This run uses the IHP SG13G2 PDK with a modified .lib file. The gates' delay, capacitance and power values were changed, so the results differ from those of the original IHP SG13G2. The other PDK files (.lef, .gds, wire RC) are unchanged.

--- src/rtl/darkmem_pkg.sv ---
// darkmem_pkg: shared constants and types for the darkmem load/store unit.
// Holds the RISC-V load/store opcodes, access-size encodings, FSM state
// encodings and completion cause codes used by darkmem_lsu and darkmem_align.
package darkmem_pkg;

  // Major opcodes for loads and stores
  localparam logic [6:0] LCC = 7'b0000011;
  localparam logic [6:0] SCC = 7'b0100011;

  // Access size taken from fct3[1:0]
  typedef enum logic [1:0] {
    SZ_BYTE  = 2'd0,
    SZ_HALF  = 2'd1,
    SZ_WORD  = 2'd2,
    SZ_DWORD = 2'd3
  } size_t;

  // Sequencer states, kept as plain constants so the encoding is fixed
  typedef logic [1:0] state_t;
  localparam state_t IDLE = 2'd0;
  localparam state_t BUSY = 2'd1;
  localparam state_t DONE = 2'd2;

  // Completion cause reported on err_cause
  typedef enum logic [1:0] {
    NONE     = 2'd0,
    MISALIGN = 2'd1,
    TIMEOUT  = 2'd2
  } cause_t;

endpackage

--- src/rtl/darkmem_align.sv ---
// darkmem_align: combinational byte-lane steering for darkmem_lsu.
// Produces byte enables, lane-replicated store data, the shifted and
// sign/zero-extended load result, and the misalignment flag for one access.
module darkmem_align
  import darkmem_pkg::*;
#(
  parameter  int XLEN = 32,
  localparam int NBE  = XLEN / 8,
  localparam int LW   = $clog2(NBE)
) (
  input  size_t           i_size,
  input  logic            i_sign,
  input  logic [LW-1:0]   i_lane,
  input  logic [XLEN-1:0] i_wdata,
  input  logic [XLEN-1:0] i_rdata,
  output logic [NBE-1:0]  o_be,
  output logic [XLEN-1:0] o_wdata,
  output logic [XLEN-1:0] o_rdata,
  output logic            o_misaligned
);

  logic [NBE-1:0]         w_mask;
  logic [6:0]             w_shamt;
  logic [XLEN-1:0]        w_shifted;
  logic [XLEN-1:0]        w_left;
  logic signed [XLEN-1:0] w_sext;

  // Size decode: lane mask, store replication, extension width and alignment rule
  always_comb begin
    w_mask       = '0;
    o_wdata      = i_wdata;
    w_shamt      = 7'd0;
    o_misaligned = 1'b0;
    case (i_size)
      SZ_BYTE: begin
        w_mask  = NBE'(1);
        o_wdata = {NBE{i_wdata[7:0]}};
        w_shamt = 7'(XLEN - 8);
      end
      SZ_HALF: begin
        w_mask       = NBE'(3);
        o_wdata      = {(NBE/2){i_wdata[15:0]}};
        w_shamt      = 7'(XLEN - 16);
        o_misaligned = i_lane[0];
      end
      SZ_WORD: begin
        w_mask       = NBE'(15);
        o_wdata      = {(NBE/4){i_wdata[31:0]}};
        w_shamt      = 7'(XLEN - 32);
        o_misaligned = |i_lane[1:0];
      end
      default: begin
        // A doubleword only exists on a 64-bit bus; on 32 bits it can never be aligned
        w_mask       = '1;
        o_wdata      = i_wdata;
        w_shamt      = 7'd0;
        o_misaligned = (XLEN == 64) ? (|i_lane) : 1'b1;
      end
    endcase
  end

  // Byte enables sit at the addressed lane
  assign o_be = w_mask << i_lane;

  // Load path: bring the addressed lane to bit 0, then push the field to the top
  // and shift it back down so the fill bits are either sign copies or zeros
  always_comb begin
    w_shifted = i_rdata >> {i_lane, 3'b000};
    w_left    = w_shifted << w_shamt;
    w_sext    = $signed(w_left) >>> w_shamt;
    o_rdata   = i_sign ? w_sext : (w_left >> w_shamt);
  end

endmodule

--- src/rtl/darkmem_lsu.sv ---
// darkmem_lsu: width-generic load/store unit between the darkriscv execute
// stage and the data bus. One access in flight; the core waits for valid.
// Optional bus watchdog enabled by defining DARKMEM_TIMEOUT_EN; without it
// BUSY waits for bus_valid indefinitely.
module darkmem_lsu
  import darkmem_pkg::*;
#(
  parameter  int XLEN        = 32,
  parameter  int TIMEOUT_CYC = 255,
  localparam int NBE         = XLEN / 8,
  localparam int LW          = $clog2(NBE)
) (
  input  logic            clk,
  input  logic            res_n,
  input  logic            en,
  input  logic [31:0]     inst,
  input  logic [XLEN-1:0] addr,
  input  logic [XLEN-1:0] data_i,
  output logic            valid,
  output logic            err,
  output logic [1:0]      err_cause,
  output logic [XLEN-1:0] data_o,
  output logic            bus_en,
  output logic            bus_rw,
  output logic [NBE-1:0]  bus_be,
  output logic [XLEN-1:0] bus_addr,
  output logic [XLEN-1:0] bus_wdata,
  input  logic [XLEN-1:0] bus_rdata,
  input  logic            bus_valid
);

  state_t          r_state;
  logic [2:0]      r_fct3;
  logic [XLEN-1:0] r_addr;
  logic [XLEN-1:0] r_data;
  logic            r_busEn;
  logic            r_busRw;
  logic            r_valid;
  logic            r_err;
  logic [1:0]      r_cause;
  logic [XLEN-1:0] r_dataO;

`ifdef DARKMEM_TIMEOUT_EN
  localparam int CNT_W = $clog2(TIMEOUT_CYC + 1);
  logic [CNT_W-1:0] r_tmoCnt;
`else
  logic w_unusedTmo;
  assign w_unusedTmo = (TIMEOUT_CYC != 0);
`endif

  logic            w_idle;
  logic            w_isLoad;
  logic            w_isStore;
  logic            w_isMem;
  logic [2:0]      w_fct3;
  logic [LW-1:0]   w_lane;
  logic [NBE-1:0]  w_be;
  logic [XLEN-1:0] w_wdata;
  logic [XLEN-1:0] w_rdataExt;
  logic            w_misaligned;
  logic            w_unusedBits;

  assign w_unusedBits = ^{inst[31:15], inst[11:7]};

  assign w_idle    = (r_state == IDLE);
  assign w_isLoad  = (inst[6:0] == LCC);
  assign w_isStore = (inst[6:0] == SCC);
  assign w_isMem   = w_isLoad | w_isStore;

  // In IDLE the steering logic looks at the live request so alignment can be
  // judged before capture; afterwards it only sees the captured copy, which
  // keeps the bus outputs frozen for the whole access.
  assign w_fct3 = w_idle ? inst[14:12]   : r_fct3;
  assign w_lane = w_idle ? addr[LW-1:0]  : r_addr[LW-1:0];

  darkmem_align #(
    .XLEN(XLEN)
  ) u_align (
    .i_size      (size_t'(w_fct3[1:0])),
    .i_sign      (~w_fct3[2]),
    .i_lane      (w_lane),
    .i_wdata     (r_data),
    .i_rdata     (bus_rdata),
    .o_be        (w_be),
    .o_wdata     (w_wdata),
    .o_rdata     (w_rdataExt),
    .o_misaligned(w_misaligned)
  );

  // Sequencer: capture the request, run the bus handshake, post a one-cycle completion
  always_ff @(posedge clk or negedge res_n) begin
    if (!res_n) begin
      r_state <= IDLE;
      r_fct3  <= '0;
      r_addr  <= '0;
      r_data  <= '0;
      r_busEn <= 1'b0;
      r_busRw <= 1'b0;
      r_valid <= 1'b0;
      r_err   <= 1'b0;
      r_cause <= NONE;
      r_dataO <= '0;
`ifdef DARKMEM_TIMEOUT_EN
      r_tmoCnt <= '0;
`endif
    end else begin
      r_valid <= 1'b0;
      r_err   <= 1'b0;
      case (r_state)
        IDLE: begin
          if (en) begin
            r_fct3 <= inst[14:12];
            r_addr <= addr;
            r_data <= data_i;
            if (w_isMem && !w_misaligned) begin
              r_state <= BUSY;
              r_busEn <= 1'b1;
              r_busRw <= w_isStore;
`ifdef DARKMEM_TIMEOUT_EN
              r_tmoCnt <= '0;
`endif
            end else begin
              r_state <= DONE;
              r_valid <= 1'b1;
              r_err   <= w_isMem;
              r_cause <= w_isMem ? MISALIGN : NONE;
            end
          end
        end
        BUSY: begin
          if (bus_valid) begin
            r_busEn <= 1'b0;
            r_busRw <= 1'b0;
            if (!r_busRw) begin
              r_dataO <= w_rdataExt;
            end
            r_state <= DONE;
            r_valid <= 1'b1;
            r_cause <= NONE;
          end
`ifdef DARKMEM_TIMEOUT_EN
          else if (r_tmoCnt == CNT_W'(TIMEOUT_CYC - 1)) begin
            r_busEn <= 1'b0;
            r_busRw <= 1'b0;
            r_state <= DONE;
            r_valid <= 1'b1;
            r_err   <= 1'b1;
            r_cause <= TIMEOUT;
          end else begin
            r_tmoCnt <= r_tmoCnt + CNT_W'(1);
          end
`endif
        end
        DONE: begin
          r_state <= IDLE;
        end
        default: begin
          r_state <= IDLE;
        end
      endcase
    end
  end

  assign valid     = r_valid;
  assign err       = r_err;
  assign err_cause = r_cause;
  assign data_o    = r_dataO;
  assign bus_en    = r_busEn;
  assign bus_rw    = r_busRw;

  // Steered bus fields are only presented while a request is open, so they read
  // zero in reset and disappear together with bus_en
  assign bus_be    = r_busEn ? w_be : '0;
  assign bus_addr  = r_busEn ? {r_addr[XLEN-1:LW], {LW{1'b0}}} : '0;
  assign bus_wdata = r_busEn ? w_wdata : '0;

endmodule
--- config.mk ---
export PLATFORM = ihp-sg13g2
export DESIGN_NAME = darkmem_lsu
export DESIGN_NICKNAME = d
export VERILOG_FILES = /design/src/rtl/darkmem_pkg.sv /design/src/rtl/darkmem_align.sv /design/src/rtl/darkmem_lsu.sv
export SDC_FILE = /design/constraint.sdc
export NUM_CORES = 1
export LEC_CHECK = 0
export BUFFER_PORTS_ARGS = -buffer_cell sg13g2_buf_2
export CAP_MARGIN = 20
export CORE_ASPECT_RATIO = 0.8
export CORE_MARGIN = 20
export CORE_UTILIZATION = 51
export CTS_BUF_LIST = sg13g2_buf_4 sg13g2_buf_8 sg13g2_buf_16
export DETAILED_ROUTE_END_ITERATION = 7
export GPL_TIMING_DRIVEN = 0
export LIB_FILES = /design/modified/sg13g2_stdcell_typ_1p20V_25C.lib
export PLACE_DENSITY = 0.94
export RECOVER_POWER = 25
export SLEW_MARGIN = 20
export SYNTH_ARGS = -nofsm -noshare
export SYNTH_HDL_FRONTEND = slang
export SYNTH_SLANG_ARGS = --single-unit
--- constraint.sdc ---
create_clock -name clk -period 2.15 [get_ports clk]
set_clock_uncertainty 0.2 [all_clocks]
set_input_delay 0.215 -clock clk [delete_from_list [all_inputs] [get_ports clk]]
set_output_delay 0.215 -clock clk [all_outputs]
set_load 0.02 [all_outputs]
--- ihp-sg13g2_excerpts/config.mk ---
# Excerpt of ihp-sg13g2/config.mk
# The design's config.mk overrides what is set with ?=.
export DONT_USE_CELLS += \
sg13g2_lgcp_1 \
sg13g2_sighold \
sg13g2_slgcp_1 \
sg13g2_dfrbp_2
export IO_PLACER_V ?= Metal2
export IO_PLACER_H ?= Metal3
export MIN_ROUTING_LAYER    ?= Metal2
export MAX_ROUTING_LAYER    ?= Metal5
--- ihp-sg13g2_excerpts/tech.lef ---
# Excerpt of ihp-sg13g2/lef/sg13g2_tech.lef
LAYER Metal1
  TYPE ROUTING ;
  DIRECTION HORIZONTAL ;
  PITCH 0.42 ;
  WIDTH 0.16 ;
END Metal1
LAYER Metal2
  TYPE ROUTING ;
  DIRECTION VERTICAL ;
  PITCH 0.48 ;
  WIDTH 0.20 ;
END Metal2
LAYER Metal3
  TYPE ROUTING ;
  DIRECTION HORIZONTAL ;
  PITCH 0.42 ;
  WIDTH 0.20 ;
END Metal3
LAYER Metal4
  TYPE ROUTING ;
  DIRECTION VERTICAL ;
  PITCH 0.48 ;
  WIDTH 0.20 ;
END Metal4
LAYER Metal5
  TYPE ROUTING ;
  DIRECTION HORIZONTAL ;
  PITCH 0.42 ;
  WIDTH 0.20 ;
END Metal5
# Excerpt of ihp-sg13g2/lef/sg13g2_stdcell.lef
SITE CoreSite
  CLASS CORE ;
  SIZE 0.48 BY 3.78 ;
END CoreSite
--- ihp-sg13g2_excerpts/setRC.tcl ---
# Excerpt of ihp-sg13g2/setRC.tcl
# kohm/um and pF/um, for estimates until the routed wires are extracted.
set_layer_rc -layer Metal2 -resistance 2.53519E-03 -capacitance 1.69121E-04
set_layer_rc -layer Metal3 -resistance 1.54329E-03 -capacitance 1.82832E-04
set_layer_rc -layer Metal4 -resistance 6.31424E-04 -capacitance 1.66454E-04
set_layer_rc -layer Metal5 -resistance 6.84051E-04 -capacitance 8.57431E-05
set_wire_rc -signal -resistance 2.07259E-03 -capacitance 1.73072E-04
set_wire_rc -clock -resistance 2.48603E-03 -capacitance 1.44812E-04
--- ihp-sg13g2_excerpts/modified/cells.lib ---
/* Modified .lib (not the original IHP SG13G2 values) */
/* Excerpt of the modified library that the flow read. Cells: for some kinds of gate, the type with
   the most instances after synthesis. It also covers part of the worst setup path after synthesis.
   Delay tables are given for some arcs of that path, cut to the rows and columns near its slews and
   loads. Where several tables fit an arc's edges, the slowest sets its delay; tables that set no
   delay on this path are left out. Further tables are examples, with their first few index points
   only. Everything else is left out. */
/* /design/modified/sg13g2_stdcell_typ_1p20V_25C.lib (modified) */
library (sg13g2_stdcell_typ_1p20V_25C) {
  delay_model : table_lookup;
  capacitive_load_unit (1,pf);
  leakage_power_unit : "1pW";
  time_unit : "1ns";
  voltage_unit : "1V";
  nom_voltage : 1.2;
  power_lut_template (POWER_7x7ds1) {
    variable_1 : input_transition_time;
    variable_2 : total_output_net_capacitance;
  }
  lu_table_template (TIMING_DELAY_7x7ds1) {
    variable_1 : input_net_transition;
    variable_2 : total_output_net_capacitance;
  }
  power_lut_template (passive_POWER_7x1ds1) {
    variable_1 : input_transition_time;
  }
  cell (sg13g2_a21o_1) {
    area : 12.7008;
    pin (X) {
      direction : "output";
      function : "((A1*A2)+B1)";
      timing () {
        related_pin : "A1";
        timing_sense : positive_unate;
        timing_type : combinational;
        when : "!B1";
        cell_fall (TIMING_DELAY_7x7ds1) {
          index_1 ("0.0186, 0.0966");
          index_2 ("0.001, 0.0234");
          values ( \
            "0.105836, 0.17902", \
            "0.140201, 0.214164" \
          );
        }
      }
    }
    pin (A1) {
      direction : "input";
      capacitance : 0.00211971;
      rise_capacitance : 0.00211378;
      fall_capacitance : 0.00212565;
    }
    pin (A2) {
      direction : "input";
      capacitance : 0.00218973;
      rise_capacitance : 0.00222408;
      fall_capacitance : 0.00215536;
    }
    pin (B1) {
      direction : "input";
      capacitance : 0.00205267;
      rise_capacitance : 0.00210285;
      fall_capacitance : 0.0020025;
    }
  }
  cell (sg13g2_a22oi_1) {
    area : 10.8486;
    cell_leakage_power : 88.8736;
    pin (Y) {
      direction : "output";
      function : "!((A1*A2)+(B1*B2))";
    }
    pin (A1) {
      direction : "input";
      capacitance : 0.00242082;
      rise_capacitance : 0.00240284;
      fall_capacitance : 0.00243879;
    }
    pin (A2) {
      direction : "input";
      capacitance : 0.00241464;
      rise_capacitance : 0.00245471;
      fall_capacitance : 0.00237458;
    }
    pin (B1) {
      direction : "input";
      capacitance : 0.00236954;
      rise_capacitance : 0.00247654;
      fall_capacitance : 0.00226255;
    }
    pin (B2) {
      direction : "input";
      capacitance : 0.002352;
      rise_capacitance : 0.00240146;
      fall_capacitance : 0.00230256;
    }
  }
  cell (sg13g2_and2_1) {
    area : 9.072;
    cell_leakage_power : 122.473;
    pin (X) {
      direction : "output";
      function : "(A*B)";
      timing () {
        related_pin : "B";
        timing_sense : positive_unate;
        timing_type : combinational;
        cell_rise (TIMING_DELAY_7x7ds1) {
          index_1 ("0.0186, 0.0966");
          index_2 ("0.001, 0.0234");
          values ( \
            "0.0758249, 0.149486", \
            "0.108907, 0.183413" \
          );
        }
      }
      internal_power () {
        related_pin : "B";
        rise_power (POWER_7x7ds1) {
          index_1 ("0.0186, 0.0966, 0.174");
          index_2 ("0.001, 0.0234");
          values ( \
            "0.00588025, 0.00618311", \
            "0.00569473, 0.00596584", \
            "0.00566093, 0.00588693" \
          );
        }
      }
    }
    pin (A) {
      direction : "input";
      capacitance : 0.00170352;
      rise_capacitance : 0.00170473;
      fall_capacitance : 0.0017023;
    }
    pin (B) {
      direction : "input";
      capacitance : 0.0016992;
      rise_capacitance : 0.00173496;
      fall_capacitance : 0.00166344;
    }
  }
  cell (sg13g2_buf_1) {
    area : 7.2576;
    cell_leakage_power : 123.555;
    pin (X) {
      direction : "output";
      function : "A";
    }
    pin (A) {
      direction : "input";
      capacitance : 0.00230866;
      rise_capacitance : 0.00233858;
      fall_capacitance : 0.00227873;
    }
  }
  cell (sg13g2_buf_8) {
    area : 23.5872;
    pin (X) {
      direction : "output";
      function : "A";
      timing () {
        related_pin : "A";
        timing_sense : positive_unate;
        timing_type : combinational;
        cell_fall (TIMING_DELAY_7x7ds1) {
          index_1 ("0.0186, 0.0966");
          index_2 ("0.001, 0.1872");
          values ( \
            "0.0737577, 0.150443", \
            "0.117232, 0.195333" \
          );
        }
      }
    }
    pin (A) {
      direction : "input";
      capacitance : 0.0087371;
      rise_capacitance : 0.00888303;
      fall_capacitance : 0.00859117;
    }
  }
  cell (sg13g2_dfrbpq_1) {
    area : 48.9888;
    cell_leakage_power : 433.939;
    pin (Q) {
      direction : "output";
      function : "IQ";
      timing () {
        related_pin : "CLK";
        timing_sense : non_unate;
        timing_type : rising_edge;
        cell_fall (TIMING_DELAY_7x7ds1) {
          index_1 ("0.0186, 0.0966, 0.174");
          index_2 ("0.001, 0.0234");
          values ( \
            "0.138857, 0.188206", \
            "0.172705, 0.222168", \
            "0.195459, 0.244896" \
          );
        }
      }
    }
    pin (CLK) {
      direction : "input";
      capacitance : 0.00202187;
      rise_capacitance : 0.00216763;
      fall_capacitance : 0.00185181;
      internal_power () {
        rise_power (passive_POWER_7x1ds1) {
          index_1 ("0.0186, 0.0966");
          values ( \
            "0.0109363, 0.0105539" \
          );
        }
      }
    }
    pin (D) {
      direction : "input";
      capacitance : 0.00103632;
      rise_capacitance : 0.00102896;
      fall_capacitance : 0.0010437;
    }
    pin (RESET_B) {
      direction : "input";
      capacitance : 0.00371326;
      rise_capacitance : 0.00372051;
      fall_capacitance : 0.00370722;
    }
    ff (IQ,IQN) {
      clear : "RESET_B'";
      clocked_on : "CLK";
      next_state : "D";
    }
  }
  cell (sg13g2_inv_1) {
    area : 5.4432;
    cell_leakage_power : 54.8128;
    pin (Y) {
      direction : "output";
      function : "!(A)";
      timing () {
        related_pin : "A";
        timing_sense : negative_unate;
        timing_type : combinational;
        cell_rise (TIMING_DELAY_7x7ds1) {
          index_1 ("0.0186, 0.0966");
          index_2 ("0.001, 0.0234, 0.039");
          values ( \
            "0.0141896, 0.0585789, 0.0884145", \
            "0.027485, 0.0878915, 0.118916" \
          );
        }
      }
    }
    pin (A) {
      direction : "input";
      capacitance : 0.00255203;
      rise_capacitance : 0.00259809;
      fall_capacitance : 0.00250598;
    }
  }
  cell (sg13g2_mux2_1) {
    area : 18.144;
    cell_leakage_power : 179.827;
    pin (X) {
      direction : "output";
      function : "(!S*A0)+(S*A1)";
      timing () {
        related_pin : "S";
        timing_sense : negative_unate;
        timing_type : combinational;
        when : "(A0 * !A1)";
        cell_rise (TIMING_DELAY_7x7ds1) {
          index_1 ("0.0966, 0.174");
          index_2 ("0.001, 0.0234, 0.039");
          values ( \
            "0.0982496, 0.144018, 0.172858", \
            "0.111918, 0.157669, 0.186457" \
          );
        }
      }
      internal_power () {
        related_pin : "S";
        rise_power (POWER_7x7ds1) {
          index_1 ("0.0186, 0.0966, 0.174");
          index_2 ("0.001, 0.0234");
          values ( \
            "0.00680758, 0.00709303", \
            "0.00673907, 0.00701005", \
            "0.00671567, 0.00693355" \
          );
        }
      }
    }
    pin (A0) {
      direction : "input";
      capacitance : 0.00219663;
      rise_capacitance : 0.00223018;
      fall_capacitance : 0.00216308;
    }
    pin (A1) {
      direction : "input";
      capacitance : 0.00227884;
      rise_capacitance : 0.00231225;
      fall_capacitance : 0.00224543;
    }
    pin (S) {
      direction : "input";
      capacitance : 0.00398974;
      rise_capacitance : 0.00402631;
      fall_capacitance : 0.00395318;
    }
  }
  cell (sg13g2_nand2_1) {
    area : 7.2576;
    cell_leakage_power : 63.3716;
    pin (Y) {
      direction : "output";
      function : "!(A*B)";
      timing () {
        related_pin : "A";
        timing_sense : negative_unate;
        timing_type : combinational;
        cell_rise (TIMING_DELAY_7x7ds1) {
          index_1 ("0.0186, 0.0966");
          index_2 ("0.001, 0.0234");
          values ( \
            "0.0247626, 0.0946777", \
            "0.0476391, 0.141169" \
          );
        }
      }
    }
    pin (A) {
      direction : "input";
      capacitance : 0.00207787;
      rise_capacitance : 0.0021079;
      fall_capacitance : 0.00204784;
    }
    pin (B) {
      direction : "input";
      capacitance : 0.00214425;
      rise_capacitance : 0.00222914;
      fall_capacitance : 0.00205934;
    }
  }
  cell (sg13g2_nor2b_1) {
    area : 9.072;
    cell_leakage_power : 132.863;
    pin (Y) {
      direction : "output";
      function : "!(A+!B_N)";
      timing () {
        related_pin : "A";
        timing_sense : negative_unate;
        timing_type : combinational;
        cell_rise (TIMING_DELAY_7x7ds1) {
          index_1 ("0.0186, 0.0966");
          index_2 ("0.001, 0.0234");
          values ( \
            "0.0257851, 0.122704", \
            "0.0425255, 0.148453" \
          );
        }
      }
    }
    pin (A) {
      direction : "input";
      capacitance : 0.00248496;
      rise_capacitance : 0.00254777;
      fall_capacitance : 0.00242214;
    }
    pin (B_N) {
      direction : "input";
      capacitance : 0.00192604;
      rise_capacitance : 0.00195171;
      fall_capacitance : 0.00190038;
    }
  }
  cell (sg13g2_o21ai_1) {
    area : 9.072;
    cell_leakage_power : 124.107;
    pin (Y) {
      direction : "output";
      function : "!((A1+A2)*B1)";
      timing () {
        related_pin : "A1";
        timing_sense : negative_unate;
        timing_type : combinational;
        cell_rise (TIMING_DELAY_7x7ds1) {
          index_1 ("0.0186, 0.0966, 0.174");
          index_2 ("0.001, 0.0234");
          values ( \
            "0.0581521, 0.194555", \
            "0.082953, 0.222748", \
            "0.0990791, 0.246876" \
          );
        }
      }
    }
    pin (A1) {
      direction : "input";
      capacitance : 0.0034727;
      rise_capacitance : 0.00356811;
      fall_capacitance : 0.00337729;
    }
    pin (A2) {
      direction : "input";
      capacitance : 0.00344082;
      rise_capacitance : 0.00363337;
      fall_capacitance : 0.00324827;
    }
    pin (B1) {
      direction : "input";
      capacitance : 0.00330592;
      rise_capacitance : 0.00339861;
      fall_capacitance : 0.00321323;
    }
  }
  cell (sg13g2_or2_1) {
    area : 9.072;
    pin (X) {
      direction : "output";
      function : "(A+B)";
      timing () {
        related_pin : "B";
        timing_sense : positive_unate;
        timing_type : combinational;
        cell_fall (TIMING_DELAY_7x7ds1) {
          index_1 ("0.0186, 0.0966");
          index_2 ("0.001, 0.0234, 0.039");
          values ( \
            "0.084296, 0.147779, 0.182918", \
            "0.115617, 0.179949, 0.215406" \
          );
        }
      }
    }
    pin (A) {
      direction : "input";
      capacitance : 0.0025675;
      rise_capacitance : 0.00255767;
      fall_capacitance : 0.00257732;
    }
    pin (B) {
      direction : "input";
      capacitance : 0.002389;
      rise_capacitance : 0.00244292;
      fall_capacitance : 0.00233508;
    }
  }
  cell (sg13g2_or3_1) {
    area : 12.7008;
    cell_leakage_power : 81.6884;
    pin (X) {
      direction : "output";
      function : "(A+B+C)";
    }
    pin (A) {
      direction : "input";
      capacitance : 0.002698;
      rise_capacitance : 0.002709;
      fall_capacitance : 0.00268701;
    }
    pin (B) {
      direction : "input";
      capacitance : 0.00262874;
      rise_capacitance : 0.00266696;
      fall_capacitance : 0.00259052;
    }
    pin (C) {
      direction : "input";
      capacitance : 0.0024992;
      rise_capacitance : 0.00259937;
      fall_capacitance : 0.00239905;
    }
  }
  cell (sg13g2_tielo) {
    area : 7.2576;
    cell_leakage_power : 43.386;
    pin (L_LO) {
      direction : "output";
      function : "0";
    }
  }
}
Results with the modified .lib:
# The excerpt's cells in the synthesized netlist
[synth_cells_by_type]
columns = ["cell", "count", "area_um2"]
rows = [
  ["mux2_1", 123, 2231.7],
  ["dfrbpq_1", 106, 5192.8],
  ["and2_1", 73, 662.3],
  ["buf_1", 34, 246.8],
  ["o21ai_1", 31, 281.2],
  ["nand2_1", 29, 210.5],
  ["a22oi_1", 24, 260.4],
  ["inv_1", 16, 87.1],
  ["nor2b_1", 9, 81.6],
  ["a21o_1", 8, 101.6],
  ["buf_8", 3, 70.8],
  ["or3_1", 2, 25.4],
  ["or2_1", 1, 9.1],
  ["tielo", 1, 7.3],
  ["other types (14)", 84, 1077.8],
  ["total", 544, 10546.2],
]

# Slew, load and delay along the worst setup path after synthesis
# No wires, ideal clock.
[synth_launch]
path_type = "reg2out"
launch_clock_arrival_ns = 0.0000
[synth_path_arcs]
columns = ["cell", "arc", "edge_in_out", "input_slew_ns", "fanout", "output_load_pF", "cell_delay_ns", "t_out_ns"]
rows = [
  ["dfrbpq_1", "CLK to Q", "rise to fall", 0.0000, 1, 0.0086, 0.1475, 0.1475],
  ["buf_8", "A to X", "fall to fall", 0.0326, 9, 0.0209, 0.0898, 0.2373],
  ["or2_1", "B to X", "fall to fall", 0.0280, 1, 0.0086, 0.1096, 0.3469],
  ["buf_8", "A to X", "fall to fall", 0.0434, 8, 0.0285, 0.0990, 0.4459],
  ["a21o_1", "A1 to X", "fall to fall", 0.0316, 1, 0.0036, 0.1201, 0.5660],
  ["buf_4", "A to X", "fall to fall", 0.0337, 3, 0.0138, 0.0919, 0.6580],
  ["buf_8", "A to X", "fall to fall", 0.0306, 10, 0.0205, 0.0885, 0.7465],
  ["buf_1", "A to X", "fall to fall", 0.0277, 10, 0.0364, 0.1649, 0.9113],
  ["mux2_1", "S to X", "fall to rise", 0.1386, 1, 0.0017, 0.1072, 1.0185],
  ["and2_1", "B to X", "rise to rise", 0.0188, 1, 0.0200, 0.1384, 1.1569],
]
[synth_path_end]
t_arrival_ns = 1.1569
required_time_ns = 1.7350
setup_slack_ns = 0.5781

Results with the modified .lib:
==> flow_summary.toml <==
[min_path]
hp-class = "reg2reg"

[worst_setup_path]
end_kind = "primary output"
cp.required_ns = 1.74
critical_path_arrival_ns = 1.68
worstSetupPathType = "reg2out"
crit_path_max_fanout = 8
start_kind = "register"

[floorplanning]
die_h_um = 169
dieArea_sq_um = 33900
row_count = 33
die_width_um = 201
io_pins = 238
core_area_sq_um = 20000
initial_utilization_pct = 52.7
nWellTaps = 0

[grt]
antenna_found_initial = 0
grt_pass1_wl_um = 49500
grt_max_degree = 17
overflow = 0
grt_pass1_vias = 6121
grt.total_usage_pct = 13.3

[detailed_routing]
first_pass_iters = 5
vias = 6031
wl_per_cell_um = 36.5
ant_nets = 0
drt-initial-drc-count = 475
wl_um = 34400
drcViolationCount = 0
viasPerCell = 6.40

[cts]
cts_buffer_depth = 2
h-tree-depth = 4
clk_pin_slew_ns = 0.04
clk_latency_ns = 0.36
numCtsBuffers = 17
clock_sinks = 106
cts-root-buf = "buf_8"
cts_tree = "done"

[timing]
setup_tns_ns = 0
fmax_ghz = 0.477
worst_slew_margin_rel_pct = 87.5
final.period_utilization_pct = 97.5
drv_fanout = 1
finalCriticalPeriod_ns = 2.10
drv_slew = 0
hold_viol = 0
worstMarginPinSlew_ns = 0.314
finalSetupViolations = 0

[logic_synthesis]
yosysSeqAreaShare_pct = 49.2
synth.area.top_cells = "dfrbpq_1, mux2_1, and2_1"
synth.distinct_cells = 28
synth_top_area_cell = "dfrbpq_1"
ys_ff_latch = 106
ys_warn_count = 1
syn_area_per_cell_sq_um = 19.4
netlist_instances = 544
netlist_area_sq_um = 10500
synth_top_area_share_pct = 49.2

[finish]
final_nets = 1071
finalInstanceArea_sq_um = 15800
nFillCells = 688
insertedDiodeCount = 0
area_delta_synth_final_pct = 49.5
drive_gt1_share_pct = 26.9

[outcome]
violations = "max-fanout violations"
status = "finished, violations left"

[placed_design]
dpl_cell_area_sq_um = 12900
gp_congestion = 0.551
hpwl_um = 23000
port_buffers = 211

[power]
powerDensity_nw_per_um2 = 352
power_leakage_nw = 391
ir_drop_mv = 7.50

[job]
maxCapViolCount = 0
critical path: stages, from the launching register on:
cell and delay, ns:
dfrbpq_2 0.19, buf_16 0.10, or2_1 0.11, buf_8 0.11, a21o_1 0.16, buf_8 0.12, buf_8 0.10, buf_16 0.09
mux2_1 0.10, and2_1 0.13, buf_8 0.11
per-layer routing:
layer   wire length [um]  global-route usage [%]  vias up
Metal1                 -                       -     2782
Metal2             17300                    33.8     2873
Metal3             13900                    19.2      357
Metal4              3050                    1.82       19
Metal5               132                       0        -
final timing paths:
| check | startpoint | endpoint | slack, ns | depth (start not counted) |
|---|---|---|---|---|
| max in group asynchronous | res_n | data_o[30]$_DFFE_PN0P_ | 0.72 | 6 |
| hold reg to reg | r_addr[27]$_DFFE_PN0P_ | r_addr[27]$_DFFE_PN0P_ | 0.05 | 1 |
| setup reg to reg | r_state[0]$_DFFE_PN0P_ | data_o[26]$_DFFE_PN0P_ | 0.14 | 12 |
| hold / removal | r_addr[27]$_DFFE_PN0P_ | r_addr[27]$_DFFE_PN0P_ | 0.05 | 1 |
| setup / recovery | r_state[0]$_DFFE_PN0P_ | bus_wdata[15] | 0.05 | 10 |
| min in group asynchronous | res_n | r_fct3[1]$_DFFE_PN0P_ | 0.26 | 3 |
synthesized netlist by cell type (all sizes together):
cell type / count
a21o: 8
a21oi: 23
a221oi: 2
a22oi: 24
and2: 73
buf: 49
dfrbpq: 106
inv: 16
mux2: 123
mux4: 8
nand2: 29
nand2b: 18
nand3: 2
nand3b: 2
nand4: 4
nor2: 7
nor2b: 9
nor3: 2
nor4: 4
o21ai: 31
or2: 1
or3: 2
tielo: 1
report_power, final:
| group | switching (mW) | internal (mW) |
|---|---|---|
| registers | 0.0985 | 2.89 |
| clock network | 0.535 | 0.938 |
| logic | 0.532 | 0.555 |
layout by cell type, fill, tap and decap left out, drive strengths merged:
master and count:
a22oi 24, a21oi 23, nand3b 2, or2 1, nor3 2, o21ai 31
nand3 2, a221oi 2, a21o 8, or3 2, nand2b 18, buf 334
dlygate4sd3 106, nand2 29, tielo 3, nor2b 9, mux2 123, inv 22
dfrbpq 106, nor4 4, and2 73, nor2 7, mux4 8, nand4 4
cells by family after synthesis:
| family | synth area share [%] |
|---|---|
| AO/OA/AOI/OAI | 8.40 |
| buffers and inverters | 5.42 |
| flip-flops | 49.2 |
| multiplexers | 24.1 |
| other | 0.0688 |
| AND/OR/NAND/NOR | 12.8 |
state kept, by name, indices dropped and copies added (netlist names):
register,cells
r_addr,32
err_cause,1
r_state,2
r_data,32
err,1
r_fct3,3
bus_en,1
bus_rw,1
data_o,32
valid,1
final cells by class:
class | instances | area (sq um) | area share [%]
clock inverter | 6 | 32.7 | 0.207
timing repair buffer | 379 | 4410 | 28.0
clock buffer | 17 | 749 | 4.75
sequential | 106 | 5190 | 32.9
tie | 3 | 21.8 | 0.138
multi-input combinational | 372 | 4790 | 30.4
inverter | 16 | 87.1 | 0.552
buffer | 44 | 481 | 3.05
per-stage QoR:
stage          std cells  power [mW]  setup WS (ns)  util, %  hold WS, ns
2_1_floorplan        546        3.48          0.578        -       0.0354
3_3_place_gp         757        3.79          0.268     62.4       0.0427
3_5_place_dp         809        3.85         -0.288     64.3       0.0442
4_1_cts              941        5.48        -0.0183     78.1       0.0367
5_1_grt              943        5.71     -0.0000990     78.9       0.0579
6_report             943        5.54         0.0539     78.9       0.0514
repair_timing:
item / CTS / global route
gates resized for setup: 38 / 15
setup buffers: 7 / 3
pin swaps: 1 / 2
hold buffers: 106 / 0
hold endpoints to repair: 102 / 0
endpoints found under the setup margin: 33 / 32
Note: power is estimated with default switching activity, not from simulation.
